$ cat config.mk
export PLATFORM = ihp-sg13g2
export DESIGN_NAME = rom_rd_arbiter
export DESIGN_NICKNAME = d
export VERILOG_FILES = /design/src/rtl/rom_rd_arbiter_pkg.sv /design/src/rtl/rom_rd_arbiter_rr_dual_grant.sv /design/src/rtl/rom_rd_arbiter.sv
export SDC_FILE = /design/constraint.sdc
export NUM_CORES = 1
export LEC_CHECK = 0
export BUFFER_PORTS_ARGS = -buffer_cell sg13g2_buf_2
export CAP_MARGIN = 15
export CORE_AREA = 30 30 207 210
export CTS_CLUSTER_SIZE = 4
export DETAILED_ROUTE_END_ITERATION = 7
export DIE_AREA = 0 0 237 240
export GPL_TIMING_DRIVEN = 0
export HOLD_SLACK_MARGIN = 0.15
export PLACE_DENSITY = 0.6
export SYNTH_ARGS = -nofsm -noshare
export SYNTH_HDL_FRONTEND = slang
export SYNTH_SLANG_ARGS = --single-unit
$ cat constraint.sdc
create_clock -name clk -period 4.86 [get_ports clk]
set_input_delay 0.486 -clock clk [delete_from_list [all_inputs] [get_ports clk]]
set_output_delay 0.486 -clock clk [all_outputs]
set_load 0.01 [all_outputs]
$ cat src/rtl/rom_rd_arbiter_pkg.sv
// Shared definitions for the dual-port ROM read arbiter.
// Packed buses (req_addr, rsp_data): requester i occupies bits [i*W +: W], W = slice width.
package rom_rd_arbiter_pkg;

    localparam int DEF_ROM_LATENCY = 2;
    localparam int MAX_IDW         = 3;   // enough for up to 8 requesters

    typedef struct packed {
        logic               vld;
        logic [MAX_IDW-1:0] id;
    } tag_t;

    function automatic int clog2(input int v);
        int r;
        r = 0;
        for (int i = 0; i < 31; i++)
            if ((1 << i) < v) r = i + 1;
        return r;
    endfunction

endpackage

$ cat src/rtl/rom_rd_arbiter_rr_dual_grant.sv
// Round-robin picker: first two requesters with req set, scanning upward from ptr.
module rr_dual_grant
    import rom_rd_arbiter_pkg::*;
#(
    parameter int N_REQ = 4,
    parameter int IDW   = 2
) (
    input  logic [N_REQ-1:0] req,
    input  logic [IDW-1:0]   ptr,
    input  logic             hold,
    output logic [IDW-1:0]   grant_a,
    output logic             grant_a_vld,
    output logic [IDW-1:0]   grant_b,
    output logic             grant_b_vld
);

    always_comb begin
        grant_a     = '0;
        grant_a_vld = 1'b0;
        grant_b     = '0;
        grant_b_vld = 1'b0;
        if (!hold) begin
            // k is scan distance from ptr; i matches the rotated index so req is only indexed by constants
            for (int k = 0; k < N_REQ; k++) begin
                for (int i = 0; i < N_REQ; i++) begin
                    if (i == (int'(ptr) + k) % N_REQ && req[i]) begin
                        if (!grant_a_vld) begin
                            grant_a_vld = 1'b1;
                            grant_a     = IDW'(i);
                        end else if (!grant_b_vld) begin
                            grant_b_vld = 1'b1;
                            grant_b     = IDW'(i);
                        end
                    end
                end
            end
        end
    end

endmodule

$ cat src/rtl/rom_rd_arbiter.sv
// Arbitrates N_REQ read requesters onto the two read ports of an external ROM
// and routes returning data back to the requester by tag.
module rom_rd_arbiter
    import rom_rd_arbiter_pkg::*;
#(
    parameter int N_REQ       = 4,
    parameter int MXADRB      = 12,
    parameter int MXDATB      = 9,
    parameter int ROM_LATENCY = DEF_ROM_LATENCY
) (
    input  logic                      clk,
    input  logic                      rst,
    input  logic                      hold,
    input  logic [N_REQ-1:0]          req_valid,
    input  logic [N_REQ*MXADRB-1:0]   req_addr,
    output logic [N_REQ-1:0]          req_ready,
    output logic [MXADRB-1:0]         rom_addra,
    output logic [MXADRB-1:0]         rom_addrb,
    input  logic [MXDATB-1:0]         rom_douta,
    input  logic [MXDATB-1:0]         rom_doutb,
    output logic [N_REQ-1:0]          rsp_valid,
    output logic [N_REQ*MXDATB-1:0]   rsp_data,
    output logic                      busy
);

    localparam int IDW  = clog2(N_REQ);
    localparam int CNTW = clog2(2*(ROM_LATENCY+2)+1);
    localparam int L    = ROM_LATENCY;

    logic [IDW-1:0]    rr_ptr, ga, gb, last_gnt;
    logic              ga_vld, gb_vld;
    logic [MXADRB-1:0] addr_a_sel, addr_b_sel;
    logic [N_REQ-1:0]  hit_a, hit_b;
    logic [CNTW-1:0]   inflight, n_acc, n_rsp;
    tag_t              tag_a [L+1];
    tag_t              tag_b [L+1];

    // Reset also masks grants so nothing can be accepted while rst is high.
    rr_dual_grant #(.N_REQ(N_REQ), .IDW(IDW)) u_grant (
        .req         (req_valid),
        .ptr         (rr_ptr),
        .hold        (hold | rst),
        .grant_a     (ga),
        .grant_a_vld (ga_vld),
        .grant_b     (gb),
        .grant_b_vld (gb_vld)
    );

    always_comb begin
        req_ready  = '0;
        addr_a_sel = '0;
        addr_b_sel = '0;
        hit_a      = '0;
        hit_b      = '0;
        n_rsp      = '0;
        for (int i = 0; i < N_REQ; i++) begin
            if (ga_vld && ga == IDW'(i)) begin
                req_ready[i] = 1'b1;
                addr_a_sel   = req_addr[i*MXADRB +: MXADRB];
            end
            if (gb_vld && gb == IDW'(i)) begin
                req_ready[i] = 1'b1;
                addr_b_sel   = req_addr[i*MXADRB +: MXADRB];
            end
            hit_a[i] = tag_a[L].vld && tag_a[L].id == MAX_IDW'(i);
            hit_b[i] = tag_b[L].vld && tag_b[L].id == MAX_IDW'(i);
            n_rsp    = n_rsp + CNTW'(rsp_valid[i]);
        end
    end

    assign n_acc    = CNTW'(ga_vld) + CNTW'(gb_vld);
    assign last_gnt = gb_vld ? gb : ga;
    assign busy     = (inflight != '0);

    always_ff @(posedge clk or posedge rst) begin
        if (rst) begin
            rr_ptr    <= '0;
            rom_addra <= '0;
            rom_addrb <= '0;
            inflight  <= '0;
        end else begin
            if (ga_vld)
                rr_ptr <= (last_gnt == IDW'(N_REQ-1)) ? '0 : last_gnt + IDW'(1);
            if (ga_vld) rom_addra <= addr_a_sel;
            if (gb_vld) rom_addrb <= addr_b_sel;
            inflight <= inflight + n_acc - n_rsp;
        end
    end

    // Tag stage L lines up with the ROM data word for that port.
    always_ff @(posedge clk or posedge rst) begin
        if (rst) begin
            for (int k = 0; k <= L; k++) begin
                tag_a[k] <= '0;
                tag_b[k] <= '0;
            end
        end else begin
            tag_a[0] <= {ga_vld, MAX_IDW'(ga)};
            tag_b[0] <= {gb_vld, MAX_IDW'(gb)};
            for (int k = 1; k <= L; k++) begin
                tag_a[k] <= tag_a[k-1];
                tag_b[k] <= tag_b[k-1];
            end
        end
    end

    always_ff @(posedge clk or posedge rst) begin
        if (rst) begin
            rsp_valid <= '0;
            rsp_data  <= '0;
        end else begin
            for (int i = 0; i < N_REQ; i++) begin
                rsp_valid[i] <= hit_a[i] | hit_b[i];
                if (hit_a[i])
                    rsp_data[i*MXDATB +: MXDATB] <= rom_douta;
                else if (hit_b[i])
                    rsp_data[i*MXDATB +: MXDATB] <= rom_doutb;
            end
        end
    end

endmodule

[After elaboration in Yosys (flattened, before gate mapping)]
Cells that the tools add are included.
W data, S select, Z words.
Storage, ports and cells
  bits in registers: 88
  bits in latches: 0
  bits in writable memories: 0
  ROM bits: 0
  output and inout bits: 69
  logic and storage cells: 298
  memories: 0
Operators by class
  add/subtract/negate cells: 10
  $mul: 0
  divide/modulo/power cells: 0
  $lt $le $gt $ge: 0
  equal/unequal tests: 25
  shifts and indexed selects: 0
  multiplexer cells: 186
  bitwise operators: 8
  reductions and logical operators: 48
Operators by type and width (count)
  $mux W2: 83
  $logic_not A32 Y1: 4
  $mux W12: 8
  $mux W1: 87
  $mux W9: 8
  $logic_and A1 B1 Y1: 32
  $eq A2 B2 Y1 const B: 9
  $eq A3 B3 Y1 const A: 6
  $eq A2 B3 Y1 const A: 3
  $eq A2 B1 Y1 const B: 4
  $reduce_bool A2 Y1: 4
  $logic_not A3 Y1: 2
  $reduce_or A2 Y1: 3
  $or A1 B1 Y1: 5
  $add A1 B1 Y2: 2
  $add A2 B1 Y2 const B: 2
  $add A2 B2 Y2 const B: 2
  $add A3 B1 Y4: 1
  $add A4 B2 Y4: 1
  $eq A2 B2 Y1 const A: 2
  $logic_not A2 Y1: 2
  $reduce_bool A4 Y1: 1
  $sub A4 B4 Y4: 1
  $add A2 B1 Y3: 1
  other kinds (2): 4

[Longest topological paths before layout]
Gate-level depths: netlist (run 1).
  word-level depth: 59
  mapped depth: 10

[Cells and area by module]
A second synthesis (run 1) with hierarchy kept.
Unflattened totals
  cells, all modules: 442
  area total of the unflattened synthesis: 8970.2 sq um
By module, submodules not included
  rom_rd_arbiter: times used 1, cells each 387, area an instance 8415.0 sq um
  rr_dual_grant: times used 1, cells each 55, area an instance 555.1 sq um

[Least setup slack after synthesis (run 1)]
No wires, ideal clock.
  kind: input -> output
  start: input req_valid[0]
  end: output req_ready[3]
  data arrival time: 1.432 ns
  slack: 2.942 ns
  stages: 9
  cells stage by stage: buf_4 nor2b_1 nand3b_1 a21o_1 buf_4 nor4_2 buf_8 inv_1 o21ai_1
Between the ends
  word-level cells in the longest chain between the ends: 55
RTL lines
  from (decl): line rom_rd_arbiter.sv:14  | input logic [N_REQ-1:0] req_valid,
  $logic_and A1 B1 Y1: line rom_rd_arbiter_rr_dual_grant.sv:26  | if (i == (int'(ptr) + k) % N_REQ && req[i]) begin
  $mux W1: line rom_rd_arbiter_rr_dual_grant.sv:26
  $mux W1: line rom_rd_arbiter_rr_dual_grant.sv:22  | if (!hold) begin
  $mux W1: line rom_rd_arbiter_rr_dual_grant.sv:27  | if (!grant_a_vld) begin
  $mux W1: line rom_rd_arbiter_rr_dual_grant.sv:26
  $mux W1: line rom_rd_arbiter_rr_dual_grant.sv:22
  $mux W2: line rom_rd_arbiter_rr_dual_grant.sv:30  | end else if (!grant_b_vld) begin
  $mux W2: line rom_rd_arbiter_rr_dual_grant.sv:27
  (+39 left out)
  $mux W2: line rom_rd_arbiter_rr_dual_grant.sv:26
  $mux W2: line rom_rd_arbiter_rr_dual_grant.sv:30
  $mux W2: line rom_rd_arbiter_rr_dual_grant.sv:27
  $mux W2: line rom_rd_arbiter_rr_dual_grant.sv:26
  $mux W2: line rom_rd_arbiter_rr_dual_grant.sv:22
  $eq A2 B2 Y1: line rom_rd_arbiter.sv:61  | if (gb_vld && gb == IDW'(i)) begin
  $logic_and A1 B1 Y1: line rom_rd_arbiter.sv:61
  $mux W1 (*): line rom_rd_arbiter.sv:61
  to (decl): line rom_rd_arbiter.sv:16  | output logic [N_REQ-1:0] req_ready,
Mark *: on every way between the ends. The rest lies on a longest branch, timed or not. The select of a mux whose other input is x is not followed.

[Worst setup path in the final report (run 1)]
  start: register rr_ptr[0]
  end: output req_ready[3]
Between the ends
  word-level cells in the longest chain between the ends: 56
RTL lines
  from (decl): line rom_rd_arbiter.sv:30  | logic [IDW-1:0] rr_ptr, ga, gb, last_gnt;
  from (signal assigned): line rom_rd_arbiter.sv:83  | rr_ptr <= (last_gnt == IDW'(N_REQ-1)) ? '0 : last_gnt + IDW'(1);
  $logic_not A32 Y1: line rom_rd_arbiter_rr_dual_grant.sv:26
  $logic_and A1 B1 Y1: line rom_rd_arbiter_rr_dual_grant.sv:26
  $mux W1: line rom_rd_arbiter_rr_dual_grant.sv:26
  $mux W1: line rom_rd_arbiter_rr_dual_grant.sv:22
  $mux W1: line rom_rd_arbiter_rr_dual_grant.sv:27
  $mux W1: line rom_rd_arbiter_rr_dual_grant.sv:26
  $mux W1: line rom_rd_arbiter_rr_dual_grant.sv:22
  $mux W2: line rom_rd_arbiter_rr_dual_grant.sv:30
  (+40 left out)
  $mux W2: line rom_rd_arbiter_rr_dual_grant.sv:26
  $mux W2: line rom_rd_arbiter_rr_dual_grant.sv:30
  $mux W2: line rom_rd_arbiter_rr_dual_grant.sv:27
  $mux W2: line rom_rd_arbiter_rr_dual_grant.sv:26
  $mux W2: line rom_rd_arbiter_rr_dual_grant.sv:22
  $eq A2 B2 Y1: line rom_rd_arbiter.sv:61
  $logic_and A1 B1 Y1: line rom_rd_arbiter.sv:61
  $mux W1 (*): line rom_rd_arbiter.sv:61
Marks and branches as above.

==> results_tabular.tex, run 1 <==
\begin{tabular}{lr}
\hline
Metric & Value \\
\hline
\multicolumn{2}{l}{\textbf{Outcome}} \\
\quad Outcome & complete, but fails checks \\
\quad Violated checks & max-fanout violations \\
\multicolumn{2}{l}{\textbf{Synthesis}} \\
\quad Fraction of post-synthesis cell area in the top cell type by area & 46.5\% \\
\quad Post-Synthesis Cell Area & 0.00927 mm\^{}2 \\
\quad Total nets after synthesis & approximately 640 \\
\quad Count of cell types in the netlist & 33 \\
\quad Register bit count reported by yosys & just under 90 \\
\quad Leading register cell type out of synthesis & sg13g2\_dfrbpq\_1 \\
\quad Number of instances in the synthesized netlist & between 500 and 600 \\
\quad Post-Synthesis Mean Instance Area & 16.3 um\^{}2 \\
\quad Top cells by area in the synthesized netlist & sg13g2\_dfrbpq\_1 (47\%), sg13g2\_mux2\_1 (7.4\%), sg13g2\_a21o\_1 (4.9\%) \\
\quad Most area-hungry cell type in the Yosys netlist & sg13g2\_dfrbpq\_1 \\
\quad Fraction of the yosys area taken by sequential cells & 46.5\% \\
\quad Total number of yosys warnings & 1 \\
\multicolumn{2}{l}{\textbf{Global route}} \\
\quad Antenna violations before repair & 0 \\
\quad Gr ovfl total & 0 \\
\quad Number of global-route vias before repair & about 5300 \\
\quad Overall track demand over capacity in global routing & 6.56\% \\
\quad Maximum number of pins on one net before global-route repair & 17 \\
\quad Wire length of the first global-routing pass & 40.8 mm \\
\multicolumn{2}{l}{\textbf{Drt}} \\
\quad Post-detailed-route count of antenna-violating nets & 0 \\
\quad Detailed router's first-iteration violation count & 248 \\
\quad Total routed wirelength & approximately 28 mm \\
\quad DRC Markers & 0 \\
\quad Avg Vias per Cell & 6.44 \\
\quad Vias post-DR & 5066 \\
\quad Mean routed wirelength per cell & roughly 36 um \\
\quad Pre-antenna DRT Iters & 4 \\
\multicolumn{2}{l}{\textbf{Timing}} \\
\quad Min Clock Period, post-route & 2710 ps \\
\quad Worst setup skew after layout & $\sim$16 ps \\
\quad Maximum clock rate & around 0.37 GHz \\
\quad Sum of negative setup slack & 0 ps \\
\quad Final critical-path share of the clock period & 55.9\% \\
\quad Unrepaired setup endpoints after global routing & false \\
\quad Slew margin rel. & about 90\% \\
\quad Number of endpoints with negative hold slack in the final report & 0 \\
\quad Measured slew at the worst slew-check pin & 313 ps \\
\quad Final-report setup violation count & 0 \\
\quad Count of pins over their slew limit & 0 \\
\quad Max-fanout violation count & 1 \\
\multicolumn{2}{l}{\textbf{Clocking}} \\
\quad Clock tree buffer depth & 2 \\
\quad Setup fix buffers added after clock tree synthesis & 0 \\
\quad CTS tree & built \\
\quad Clock Root Buffer & sg13g2\_buf\_8 \\
\quad H-tree Lvls & 4 \\
\quad CTS sink count & $\sim$90 \\
\quad Worst skew pair latency & 310 ps \\
\quad Count of hold buffers inserted by post-cts repair & 0 \\
\quad CTS Buf Count & 17 \\
\quad Count of cells resized by post-cts repair & 0 \\
\quad Clock transition at the registers of the reported paths & about 30 ps \\
\multicolumn{2}{l}{\textbf{Die}} \\
\quad Die Ht & 240 um \\
\quad Top-level I/O count & around 140 \\
\quad Initial Util & 29.5\% \\
\quad Horiz. Die Dim & 237 um \\
\quad Core box area & 0.0314 mm\^{}2 \\
\quad Area enclosed by the die boundary & about 0.057 mm\^{}2 \\
\quad Number of cell rows & 47 \\
\quad Tapcells inserted & 0 \\
\multicolumn{2}{l}{\textbf{Setup path}} \\
\quad Data required, critical path & 4370 ps \\
\quad Worst setup SP type & register \\
\quad Worst path max stage delay & 290 ps \\
\quad Critical path start-end classification & register to primary output \\
\quad Kind of cell adding the most delay to the critical path & buffers and inverters \\
\quad Element type at the critical path end & primary output \\
\quad Startpoint of the worst register-to-register path & rr\_ptr[0] \\
\quad Start point of the critical path & rr\_ptr[0] \\
\quad Data arrival at the endpoint of the critical path & 2230 ps \\
\quad Count of buffering cells on the critical path with inverters included & 7 \\
\quad Worst-path fanout max & 8 \\
\quad Critical path cell sequence & buf\_8, buf\_1, nand2b\_2, nand3\_1, a21o\_1, buf\_4, nor4\_2, buf\_8, buf\_1, inv\_1, o21ai\_1, buf\_2 \\
\quad CP max-delay cell & sg13g2\_nor4\_2 \\
\multicolumn{2}{l}{\textbf{Flow run}} \\
\quad Max-capacitance violation count & 0 \\
\multicolumn{2}{l}{\textbf{Worst hold path}} \\
\quad Path class of the lowest-slack min-delay path & register to register \\
\quad Beginning of the worst hold path & tag\_b[7] \\
\multicolumn{2}{l}{\textbf{Placed design}} \\
\quad Final weighted congestion in routability-driven placement & between 0.5 and 0.6 \\
\quad Input/output buffers & 139 \\
\quad Dpl hpwl & 22.8 mm \\
\multicolumn{2}{l}{\textbf{Final layout}} \\
\quad Post-layout nets & 854 \\
\quad Count of antenna diodes in the layout & 0 \\
\quad Final core area utilization & 37.3\% \\
\quad Synthesis-to-layout area growth & 26.3\% \\
\quad Share of cells above drive strength 1 & 24.0\% \\
\multicolumn{2}{l}{\textbf{Power}} \\
\quad Maximum ir drop on the vdd rail & 3.39 mV \\
\quad Leakage & 1290 nW \\
\quad Power density over the cells & between 200 and 250 mW/mm\^{}2 \\
\hline
\end{tabular}
-- where the power goes --
| group | internal (mW) | switching (mW) | total [mW] |
|---|---|---|---|
| Clock | 0.498 | 0.235 | 0.733 |
| Combinational | 0.368 | 0.419 | 0.787 |
| Sequential | 1.27 | 0.0758 | 1.35 |
| Total | 2.14 | 0.729 | 2.87 |
-- Yosys cell counts (20+ instances only) --
cell type,number
sg13g2_a21o_1,36
sg13g2_a21oi_1,29
sg13g2_a22oi_1,32
sg13g2_buf_1,23
sg13g2_buf_2,20
sg13g2_dfrbpq_1,88
sg13g2_inv_1,24
sg13g2_mux2_1,38
sg13g2_nand2_1,58
sg13g2_nand3_1,33
sg13g2_nor2b_1,28
sg13g2_o21ai_1,42
-- registers in the layout (all words and copies together), names as in the netlist --
name       cells
inflight       4
rom_addra     12
rom_addrb     12
rr_ptr         2
rsp_data      36
rsp_valid      4
tag_a          9
tag_b          9
-- cells in the final DEF, fill, tap and decap left out --
master and n:
sg13g2_a21o_1 36, sg13g2_a21oi_1 29, sg13g2_a21oi_2 2, sg13g2_a221oi_1 17, sg13g2_a22oi_1 32, sg13g2_and2_1 18, sg13g2_and4_1 2, sg13g2_buf_1 76
sg13g2_buf_16 16, sg13g2_buf_2 159, sg13g2_buf_4 3, sg13g2_buf_8 3, sg13g2_dfrbpq_1 88, sg13g2_inv_1 32, sg13g2_inv_2 1, sg13g2_mux2_1 38
sg13g2_nand2_1 58, sg13g2_nand2_2 1, sg13g2_nand2b_1 8, sg13g2_nand2b_2 1, sg13g2_nand3_1 33, sg13g2_nand3b_1 15, sg13g2_nand4_1 3, sg13g2_nor2_1 17
sg13g2_nor2_2 1, sg13g2_nor2b_1 28, sg13g2_nor3_1 8, sg13g2_nor4_2 2, sg13g2_o21ai_1 42, sg13g2_or2_1 5, sg13g2_or3_1 2, sg13g2_or4_1 3
sg13g2_xnor2_1 5, sg13g2_xor2_1 3
-- through the flow --
stage               total power, mW  setup slack (ps)  hold WS, ps  instances  area [um^2]
floorplan                      1.80              2640          184        570         9270
global placement               2.11              1850          184        709        10500
detailed placement             2.14              2280          184        762        10900
CTS                            2.88              2170          172        787        11700
global route                   2.99              2050          170        787        11700
finish                         2.87              2150          182        787        11700
-- logic make-up after synthesis --
logic type             count (synthesis)  synth area share [%]
XOR/XNOR                               8                  1.25
AO/OA/AOI/OAI                        158                  18.6
flip-flops                            88                  46.5
buffers and inverters                 73                  6.22
AND/OR/NAND/NOR                      205                  20.0
multiplexers                          38                  7.44
-- layout make-up --
type	count	area [um^2]
buffer	48	439
clock buffer	17	749
clock inverter	8	43.5
fill	2032	19700
inverter	25	138
multi-input combinational	409	4380
sequential	88	4310
timing repair buffer	192	1650
-- layer usage --
metal | wire (um) | vias up | track usage (%)
Metal5 | 0 | - | 0
Metal4 | 1270 | 0 | 0.0761
Metal3 | 14400 | 164 | 11.9
Metal1 | - | 2514 | -
Metal2 | 12600 | 2388 | 14.5
-- worst paths after layout --
check	cells past startpoint	end	slack [ps]
setup / recovery	12	req_ready[3]	2150
hold / removal	0	tag_b[3]	180
setup reg to reg	11	rom_addra[7]	2880
hold reg to reg	0	tag_b[3]	180
max in group asynchronous	6	rsp_data[21]	3570
min in group asynchronous	4	rom_addrb[6]	720
Power figures use the tool's default switching activity.
==> run 2: changes to the inputs <==
--- a/config.mk
+++ b/config.mk
@@ -13,7 +13,7 @@
 export DIE_AREA = 0 0 237 240
 export GPL_TIMING_DRIVEN = 0
 export HOLD_SLACK_MARGIN = 0.15
-export PLACE_DENSITY = 0.6
+export PLACE_DENSITY = 0.62
 export SYNTH_ARGS = -nofsm -noshare
 export SYNTH_HDL_FRONTEND = slang
 export SYNTH_SLANG_ARGS = --single-unit
==> constraint.sdc (replaced) <==
create_clock -name clk -period 2.3 [get_ports clk]
set_input_delay 0.23 -clock clk [delete_from_list [all_inputs] [get_ports clk]]
set_output_delay 0.23 -clock clk [all_outputs]
set_load 0.01 [all_outputs]
==> run 2 against run 1 <==
  * Register-to-register slack worse by 2600 ps
  * Clock-buffer cell count did not move
  * Combinational power increased by 130%
  * Global-route usage is 0.078 points higher
  * Non-clock buffer count rose by 47
  * Die area did not move
  * Critical endpoint unchanged
  * Worst setup slack got worse by 2000 ps
  * Sequential power is 110% higher
  * Via count grew 5.8%
  * The run still ends with max-fanout violations unresolved
  * First-iteration DRC count increased by 22%
  * Sequential share of layout area shrank 2.2 points
==> results_tabular.tex, run 2 (synthesis results as in run 1) <==
\begin{tabular}{lr}
\hline
Metric & Value \\
\hline
\multicolumn{2}{l}{\textbf{Placed design}} \\
\quad Input/output buffers & 139 \\
\quad Number of placed cells counting well taps & around 760 \\
\quad Final weighted congestion in routability-driven placement & 0.602 \\
\quad Dpl hpwl & about 23 mm \\
\quad Worst slack at placement & 222 ps \\
\multicolumn{2}{l}{\textbf{Power}} \\
\quad Clock share of power & 25.0\% \\
\quad Switching power total & 1.56 mW \\
\quad Leakage & around 1300 nW \\
\quad Power density over the cells & 499 mW/mm\^{}2 \\
\quad Sw frac & 25.1\% \\
\quad Total chip power & 6.22 mW \\
\quad Maximum ir drop on the vdd rail & 15.9 mV \\
\quad Power share of the combinational group & 29.2\% \\
\quad Pint & 4.66 mW \\
\quad Register share of total power & 45.8\% \\
\multicolumn{2}{l}{\textbf{Setup path}} \\
\quad Data required, critical path & just over 2000 ps \\
\quad R2R depth & 12 \\
\quad CP max-delay cell & sg13g2\_nor4\_2 \\
\quad Critical path start-end classification & register to primary output \\
\quad Worst-path fanout max & 8 \\
\quad Critical path cell sequence & buf\_8, buf\_2, nand2b\_2, nand3\_1, a21o\_1, buf\_4, nor4\_2, buf\_8, buf\_2, inv\_1, o21ai\_1, buf\_2 \\
\quad Worst path max stage delay & 220 ps \\
\quad Worst path most repeated cell & sg13g2\_buf\_2 \\
\quad Start point of the critical path & rr\_ptr[0] \\
\quad Worst setup SP type & register \\
\quad Count of buffering cells on the critical path with inverters included & 7 \\
\quad Element type at the critical path end & primary output \\
\quad Startpoint of the worst register-to-register path & rr\_ptr[0] \\
\quad Kind of cell adding the most delay to the critical path & buffers and inverters \\
\quad Logic depth of the worst setup path including buffers & 12 \\
\quad Data arrival at the endpoint of the critical path & 1930 ps \\
\multicolumn{2}{l}{\textbf{Clocking}} \\
\quad Clock Root Buffer & sg13g2\_buf\_8 \\
\quad CTS sink count & 88 \\
\quad CTS tree & built \\
\quad CTS Buf Count & 17 \\
\quad Worst skew pair latency & 300 ps \\
\quad Clock transition at the registers of the reported paths & 30 ps \\
\quad Clock tree buffer depth & 2 \\
\quad H-tree Lvls & 4 \\
\multicolumn{2}{l}{\textbf{Drt}} \\
\quad Detailed router's first-iteration violation count & between 300 and 400 \\
\quad WL Metal2 & 13.7 mm \\
\quad Vias post-DR & 5362 \\
\quad Avg Vias per Cell & 6.43 \\
\quad Routed wire length on Metal3 & 13.9 mm \\
\quad Metal4 wire len & between 1 and 1.5 mm \\
\quad Total routed wirelength & a little under 30 mm \\
\quad Post-detailed-route count of antenna-violating nets & 0 \\
\quad DRC Markers & 0 \\
\quad Mean routed wirelength per cell & 34.6 um \\
\quad Pre-antenna DRT Iters & 5 \\
\multicolumn{2}{l}{\textbf{Timing}} \\
\quad Measured slew at the worst slew-check pin & 299 ps \\
\quad Max-fanout violation count & 1 \\
\quad Number of endpoints with negative hold slack in the final report & 0 \\
\quad Count of pins over their slew limit & 0 \\
\quad Min Clock Period, post-route & 2160 ps \\
\quad Final-report setup violation count & 0 \\
\quad WHS & 154 ps \\
\quad Final critical-path share of the clock period & 94.1\% \\
\quad Maximum clock rate & 0.462 GHz \\
\quad Unrepaired setup endpoints after global routing & false \\
\quad Final WS setup & roughly 140 ps \\
\quad Worst setup skew after layout & 13.6 ps \\
\quad Slew margin rel. & 88.1\% \\
\multicolumn{2}{l}{\textbf{Die}} \\
\quad Core box area & $\sim$0.031 mm\^{}2 \\
\quad Tapcells inserted & 0 \\
\quad Area enclosed by the die boundary & 0.0569 mm\^{}2 \\
\quad Top-level I/O count & 142 \\
\quad Number of cell rows & 47 \\
\quad Initial Util & 29.5\% \\
\quad Horiz. Die Dim & 237 um \\
\quad Die Ht & 240 um \\
\multicolumn{2}{l}{\textbf{Global route}} \\
\quad Maximum number of pins on one net before global-route repair & 17 \\
\quad Most utilized layer in the global route result & Metal2 \\
\quad Wire length of the first global-routing pass & 41.6 mm \\
\quad Gr ovfl total & 0 \\
\quad Overall track demand over capacity in global routing & roughly 6.6\% \\
\quad Global-route track usage on Metal3 & 11.3\% \\
\quad Antenna violations before repair & 0 \\
\quad GR Metal2 Demand/Resource & 15.6\% \\
\quad Metal4 Usage GRT & 0.145\% \\
\quad Number of global-route vias before repair & 5335 \\
\multicolumn{2}{l}{\textbf{Worst hold path}} \\
\quad Path class of the lowest-slack min-delay path & input pin to register \\
\quad Beginning of the worst hold path & req\_addr[39] \\
\quad Worst Hold Path Cells & 3 \\
\multicolumn{2}{l}{\textbf{Final layout}} \\
\quad Largest registers & rsp\_data x36, rom\_addra x12, rom\_addrb x12 \\
\quad Flip-flop count of the largest register, all copies and words added & 36 \\
\quad Largest reg by FF count & rsp\_data \\
\quad Layout filler cell count & 1957 \\
\quad Most common cell after layout, fill and taps aside & sg13g2\_buf\_2 \\
\quad Most frequent cells in the layout & sg13g2\_buf\_2 (161), sg13g2\_dfrbpq\_1 (88), sg13g2\_buf\_1 (76), sg13g2\_nand2\_1 (58), sg13g2\_dlygate4sd3\_1 (45) \\
\quad Final cell count without fillers & 834 \\
\quad Synthesis-to-layout area growth & 34.4\% \\
\quad Post-layout nets & between 900 and 1000 \\
\quad Share of cells above drive strength 1 & a little under a quarter \\
\quad Count of antenna diodes in the layout & 0 \\
\multicolumn{2}{l}{\textbf{Outcome}} \\
\quad Violated checks & max-fanout violations \\
\quad Outcome & complete, but fails checks \\
\multicolumn{2}{l}{\textbf{Flow run}} \\
\quad Max-capacitance violation count & 0 \\
\hline
\end{tabular}
-- run 2: changes by cell type in the layout (fill, tap and decap cells not counted) --
cell                  change
sg13g2_buf_2              +2
sg13g2_dlygate4sd3_1     +45
-- run 2: path summary, 6_finish.rpt --
check                                     to  slack (ps)
worst max-delay path            req_ready[3]         140
worst min-delay path            rom_addra[3]         150
worst max register to register  rom_addra[1]         250
worst min register to register      tag_b[3]         190
max in group asynchronous       rsp_data[29]        1120
min in group asynchronous        inflight[3]         490
-- run 2: layer usage --
metal | share of wire (%) | vias up
Metal1 | - | 2606
Metal2 | 48 | 2561
Metal4 | 4.1 | 8
Metal5 | 0.11 | -
Metal3 | 48 | 187
-- run 2: tightest hold or removal path, cell delays in order --
cell            delay [ps]
sg13g2_buf_2            60
sg13g2_a22oi_1          50
sg13g2_nand3_1          40
-- run 2: through the flow --
step | cell area (um^2) | setup TNS, ps | utilization (%)
finish | 12500 | 0 | 39.7
global route | 12500 | 0 | 39.7
CTS | 12500 | 0 | 39.7
detailed placement | 10900 | 0 | 34.8
global placement | 10500 | -39290 | 33.6
floorplan | 9270 | 0 | -
-- run 2: cell type report --
type,instances,area (um^2),share of cell area [%]
Multi-Input combinational cell,409,4380,35.2
Clock buffer,17,749,6.01
Sequential cell,88,4310,34.6
Inverter,25,138,1.11
Buffer,48,439,3.52
Timing Repair Buffer,239,2400,19.2
Clock inverter,8,43.5,0.349
-- run 2: what timing repair did --
action                                  4_1_cts  5_1_grt
hold buffers                                 45        0
gates resized for setup                       1        1
endpoints found under the hold margin        47        0
pin swaps                                     1        3
setup buffers                                 1        1
endpoints found under the setup margin        1        2
-- run 2: power by group through the flow --
stage	Clock [mW]	Combinational, mW	Sequential [mW]
6_report	1.55	1.82	2.85
5_1_grt	1.64	1.96	2.88
4_1_cts	1.57	1.81	2.85
3_5_place_dp	0	1.65	2.86
3_3_place_gp	0	1.59	2.87
2_1_floorplan	0	0.884	2.91
==> run 3: changes to the inputs <==
--- a/config.mk
+++ b/config.mk
@@ -7,13 +7,13 @@
 export LEC_CHECK = 0
 export BUFFER_PORTS_ARGS = -buffer_cell sg13g2_buf_2
 export CAP_MARGIN = 15
-export CORE_AREA = 30 30 207 210
+export CORE_AREA = 30 30 169 172
 export CTS_CLUSTER_SIZE = 4
 export DETAILED_ROUTE_END_ITERATION = 7
-export DIE_AREA = 0 0 237 240
+export DIE_AREA = 0 0 199 202
 export GPL_TIMING_DRIVEN = 0
 export HOLD_SLACK_MARGIN = 0.15
-export PLACE_DENSITY = 0.62
+export PLACE_DENSITY = 0.88
 export SYNTH_ARGS = -nofsm -noshare
 export SYNTH_HDL_FRONTEND = slang
 export SYNTH_SLANG_ARGS = --single-unit
==> run 3 against run 2 <==
  * The flow still finishes with violations (max-fanout violations)
  * Critical path type unchanged
  * Combinational power is essentially flat
  * Largest cell class unchanged
  * Sequential power about the same
  * Global-route usage rose by 2.3 points
  * Register-to-register slack worse by 70 ps
  * Clock-buffer cell count stayed put
  * Worst setup slack worse by 42 ps
  * Flip-flop and latch count is the same
==> results_tabular.tex, run 3 (synthesis results as in run 1) <==
\begin{tabular}{lr}
\hline
Metric & Value \\
\hline
\multicolumn{2}{l}{\textbf{Power}} \\
\quad Maximum ir drop on the vdd rail & 5.79 mV \\
\quad Leakage & 545 nW \\
\quad Power density over the cells & 505 mW/mm\^{}2 \\
\quad Total chip power & 6.20 mW \\
\multicolumn{2}{l}{\textbf{Drt}} \\
\quad Vias post-DR & roughly 5500 \\
\quad Mean routed wirelength per cell & roughly 33 um \\
\quad Detailed router's first-iteration violation count & 466 \\
\quad Post-detailed-route count of antenna-violating nets & 0 \\
\quad Total routed wirelength & roughly 27 mm \\
\quad Metal4 wire len & 1.95 mm \\
\quad Avg Vias per Cell & 6.65 \\
\quad Pre-antenna DRT Iters & 5 \\
\quad Routed wire length on Metal3 & 13.1 mm \\
\quad WL Metal2 & 12.1 mm \\
\quad DRC Markers & 0 \\
\multicolumn{2}{l}{\textbf{Global route}} \\
\quad Wire length of the first global-routing pass & slightly above 40 mm \\
\quad Overall track demand over capacity in global routing & 8.93\% \\
\quad Maximum number of pins on one net before global-route repair & 17 \\
\quad Antenna violations before repair & 0 \\
\quad GR Metal2 Demand/Resource & 20.7\% \\
\quad Global-route track usage on Metal3 & 15.3\% \\
\quad Most utilized layer in the global route result & Metal2 \\
\quad Number of global-route vias before repair & 5363 \\
\quad Metal4 Usage GRT & less than 1\% \\
\quad Gr ovfl total & 0 \\
\multicolumn{2}{l}{\textbf{Timing}} \\
\quad Final-report setup violation count & 0 \\
\quad WHS & 174 ps \\
\quad Slew margin rel. & 88.3\% \\
\quad Measured slew at the worst slew-check pin & between 200 and 300 ps \\
\quad Final critical-path share of the clock period & 95.9\% \\
\quad Number of endpoints with negative hold slack in the final report & 0 \\
\quad Count of pins over their slew limit & 0 \\
\quad Worst setup skew after layout & 8.69 ps \\
\quad Maximum clock rate & 0.453 GHz \\
\quad Min Clock Period, post-route & 2210 ps \\
\quad Max-fanout violation count & 1 \\
\multicolumn{2}{l}{\textbf{Clocking}} \\
\quad CTS sink count & 88 \\
\quad H-tree Lvls & 4 \\
\quad Clock Root Buffer & sg13g2\_buf\_8 \\
\quad Worst skew pair latency & approximately 300 ps \\
\quad Clock tree buffer depth & 2 \\
\quad Clock transition at the registers of the reported paths & $\sim$30 ps \\
\quad CTS Buf Count & 17 \\
\quad CTS tree & built \\
\multicolumn{2}{l}{\textbf{Final layout}} \\
\quad Synthesis-to-layout area growth & 32.5\% \\
\quad Largest registers & rsp\_data x36, rom\_addra x12, rom\_addrb x12 \\
\quad Final core area utilization & 63.3\% \\
\quad Final cell count without fillers & 823 \\
\quad Largest reg by FF count & rsp\_data \\
\quad Most frequent cells in the layout & sg13g2\_buf\_2 (161), sg13g2\_dfrbpq\_1 (88), sg13g2\_buf\_1 (76), sg13g2\_nand2\_1 (58), sg13g2\_o21ai\_1 (42) \\
\quad Most common cell after layout, fill and taps aside & sg13g2\_buf\_2 \\
\quad Count of antenna diodes in the layout & 0 \\
\quad Flip-flop count of the largest register, all copies and words added & 36 \\
\quad Post-layout nets & just under 900 \\
\quad Share of cells above drive strength 1 & 23.2\% \\
\quad Layout filler cell count & $\sim$940 \\
\multicolumn{2}{l}{\textbf{Outcome}} \\
\quad Violated checks & max-fanout violations \\
\quad Outcome & complete, but fails checks \\
\multicolumn{2}{l}{\textbf{Die}} \\
\quad Number of cell rows & 37 \\
\quad Top-level I/O count & 142 \\
\quad Area enclosed by the die boundary & 0.0402 mm\^{}2 \\
\quad Horiz. Die Dim & 199 um \\
\quad Initial Util & between 40\% and 50\% \\
\quad Core box area & 0.0194 mm\^{}2 \\
\quad Tapcells inserted & 0 \\
\quad Die Ht & 202 um \\
\multicolumn{2}{l}{\textbf{Setup path}} \\
\quad Worst setup SP type & register \\
\quad Data required, critical path & 2070 ps \\
\quad Worst-path fanout max & 8 \\
\quad Critical path start-end classification & register to primary output \\
\quad Data arrival at the endpoint of the critical path & 1980 ps \\
\quad Element type at the critical path end & primary output \\
\multicolumn{2}{l}{\textbf{Placed design}} \\
\quad Dpl hpwl & between 20 and 25 mm \\
\quad Input/output buffers & 139 \\
\quad Final weighted congestion in routability-driven placement & 0.604 \\
\quad Number of placed cells counting well taps & between 700 and 800 \\
\multicolumn{2}{l}{\textbf{Flow run}} \\
\quad Max-capacitance violation count & 0 \\
\multicolumn{2}{l}{\textbf{Worst hold path}} \\
\quad Path class of the lowest-slack min-delay path & input pin to register \\
\hline
\end{tabular}
run 3: cell types whose count changed in the layout (fill, tap and decap cells not counted):
cell	previous run	this run
sg13g2_dlygate4sd3_1	45	34
run 3: area by class of cell:
type,count,area [um^2],area share [%]
Multi-Input combinational cell,409,4380,35.7
Sequential cell,88,4310,35.1
Timing Repair Buffer,228,2220,18.1
Clock buffer,17,749,6.10
Buffer,48,439,3.57
Inverter,25,138,1.12
Clock inverter,8,43.5,0.355
run 3: worst max-delay path, stage by stage (launching register included):
cell	delay (ps)
sg13g2_dfrbpq_1	200
sg13g2_buf_8	80
sg13g2_buf_1	160
sg13g2_nand2b_2	160
sg13g2_nand3_1	150
sg13g2_a21o_1	160
sg13g2_buf_4	90
sg13g2_nor4_2	180
sg13g2_buf_8	130
sg13g2_buf_2	160
sg13g2_inv_1	60
sg13g2_o21ai_1	40
sg13g2_buf_2	120
run 3: power breakdown:
group | internal [mW] | switching (mW) | total (mW)
clock network | 1.05 | 0.488 | 1.54
registers | 2.69 | 0.167 | 2.86
logic | 0.905 | 0.902 | 1.81
run 3: routing by layer:
metal	vias to the layer above	share of wire, %
Metal1	2590	-
Metal2	2566	44
Metal3	313	48
Metal4	8	7.2
Metal5	-	0.12
run 3: timing repair:
action | 4_1_cts | 5_1_grt
setup buffers | 0 | 1
pin swaps | 0 | 1
endpoints found under the hold margin | 42 | 0
gates cloned | 0 | 0
hold buffers | 34 | 0
endpoints found under the setup margin | 1 | 6
gates resized for setup | 1 | 1
run 3: path summary, 6_finish.rpt:
kind	startpoint	end	slack, ps	cells after the start
worst min-delay path	rom_doutb[8]	rsp_data[26]	170	3
worst max register to register	rr_ptr[0]	rom_addra[11]	180	12
worst max-delay path	rr_ptr[0]	req_ready[3]	90	12
max in group asynchronous	rst	tag_b[4]	1290	6
min in group asynchronous	rst	rsp_data[34]	460	4
worst min register to register	tag_a[11]	tag_a[7]	190	0
run 3: through the flow:
| stage | setup WS, ps | cell area (um^2) | setup TNS (ps) |
|---|---|---|---|
| global route | -0.383 | 12300 | -0.383 |
| global placement | -313 | 10500 | -26060 |
| CTS | 13.3 | 12300 | 0 |
| finish | 94.3 | 12300 | 0 |
| floorplan | 341 | 9270 | 0 |
| detailed placement | 252 | 10900 | 0 |
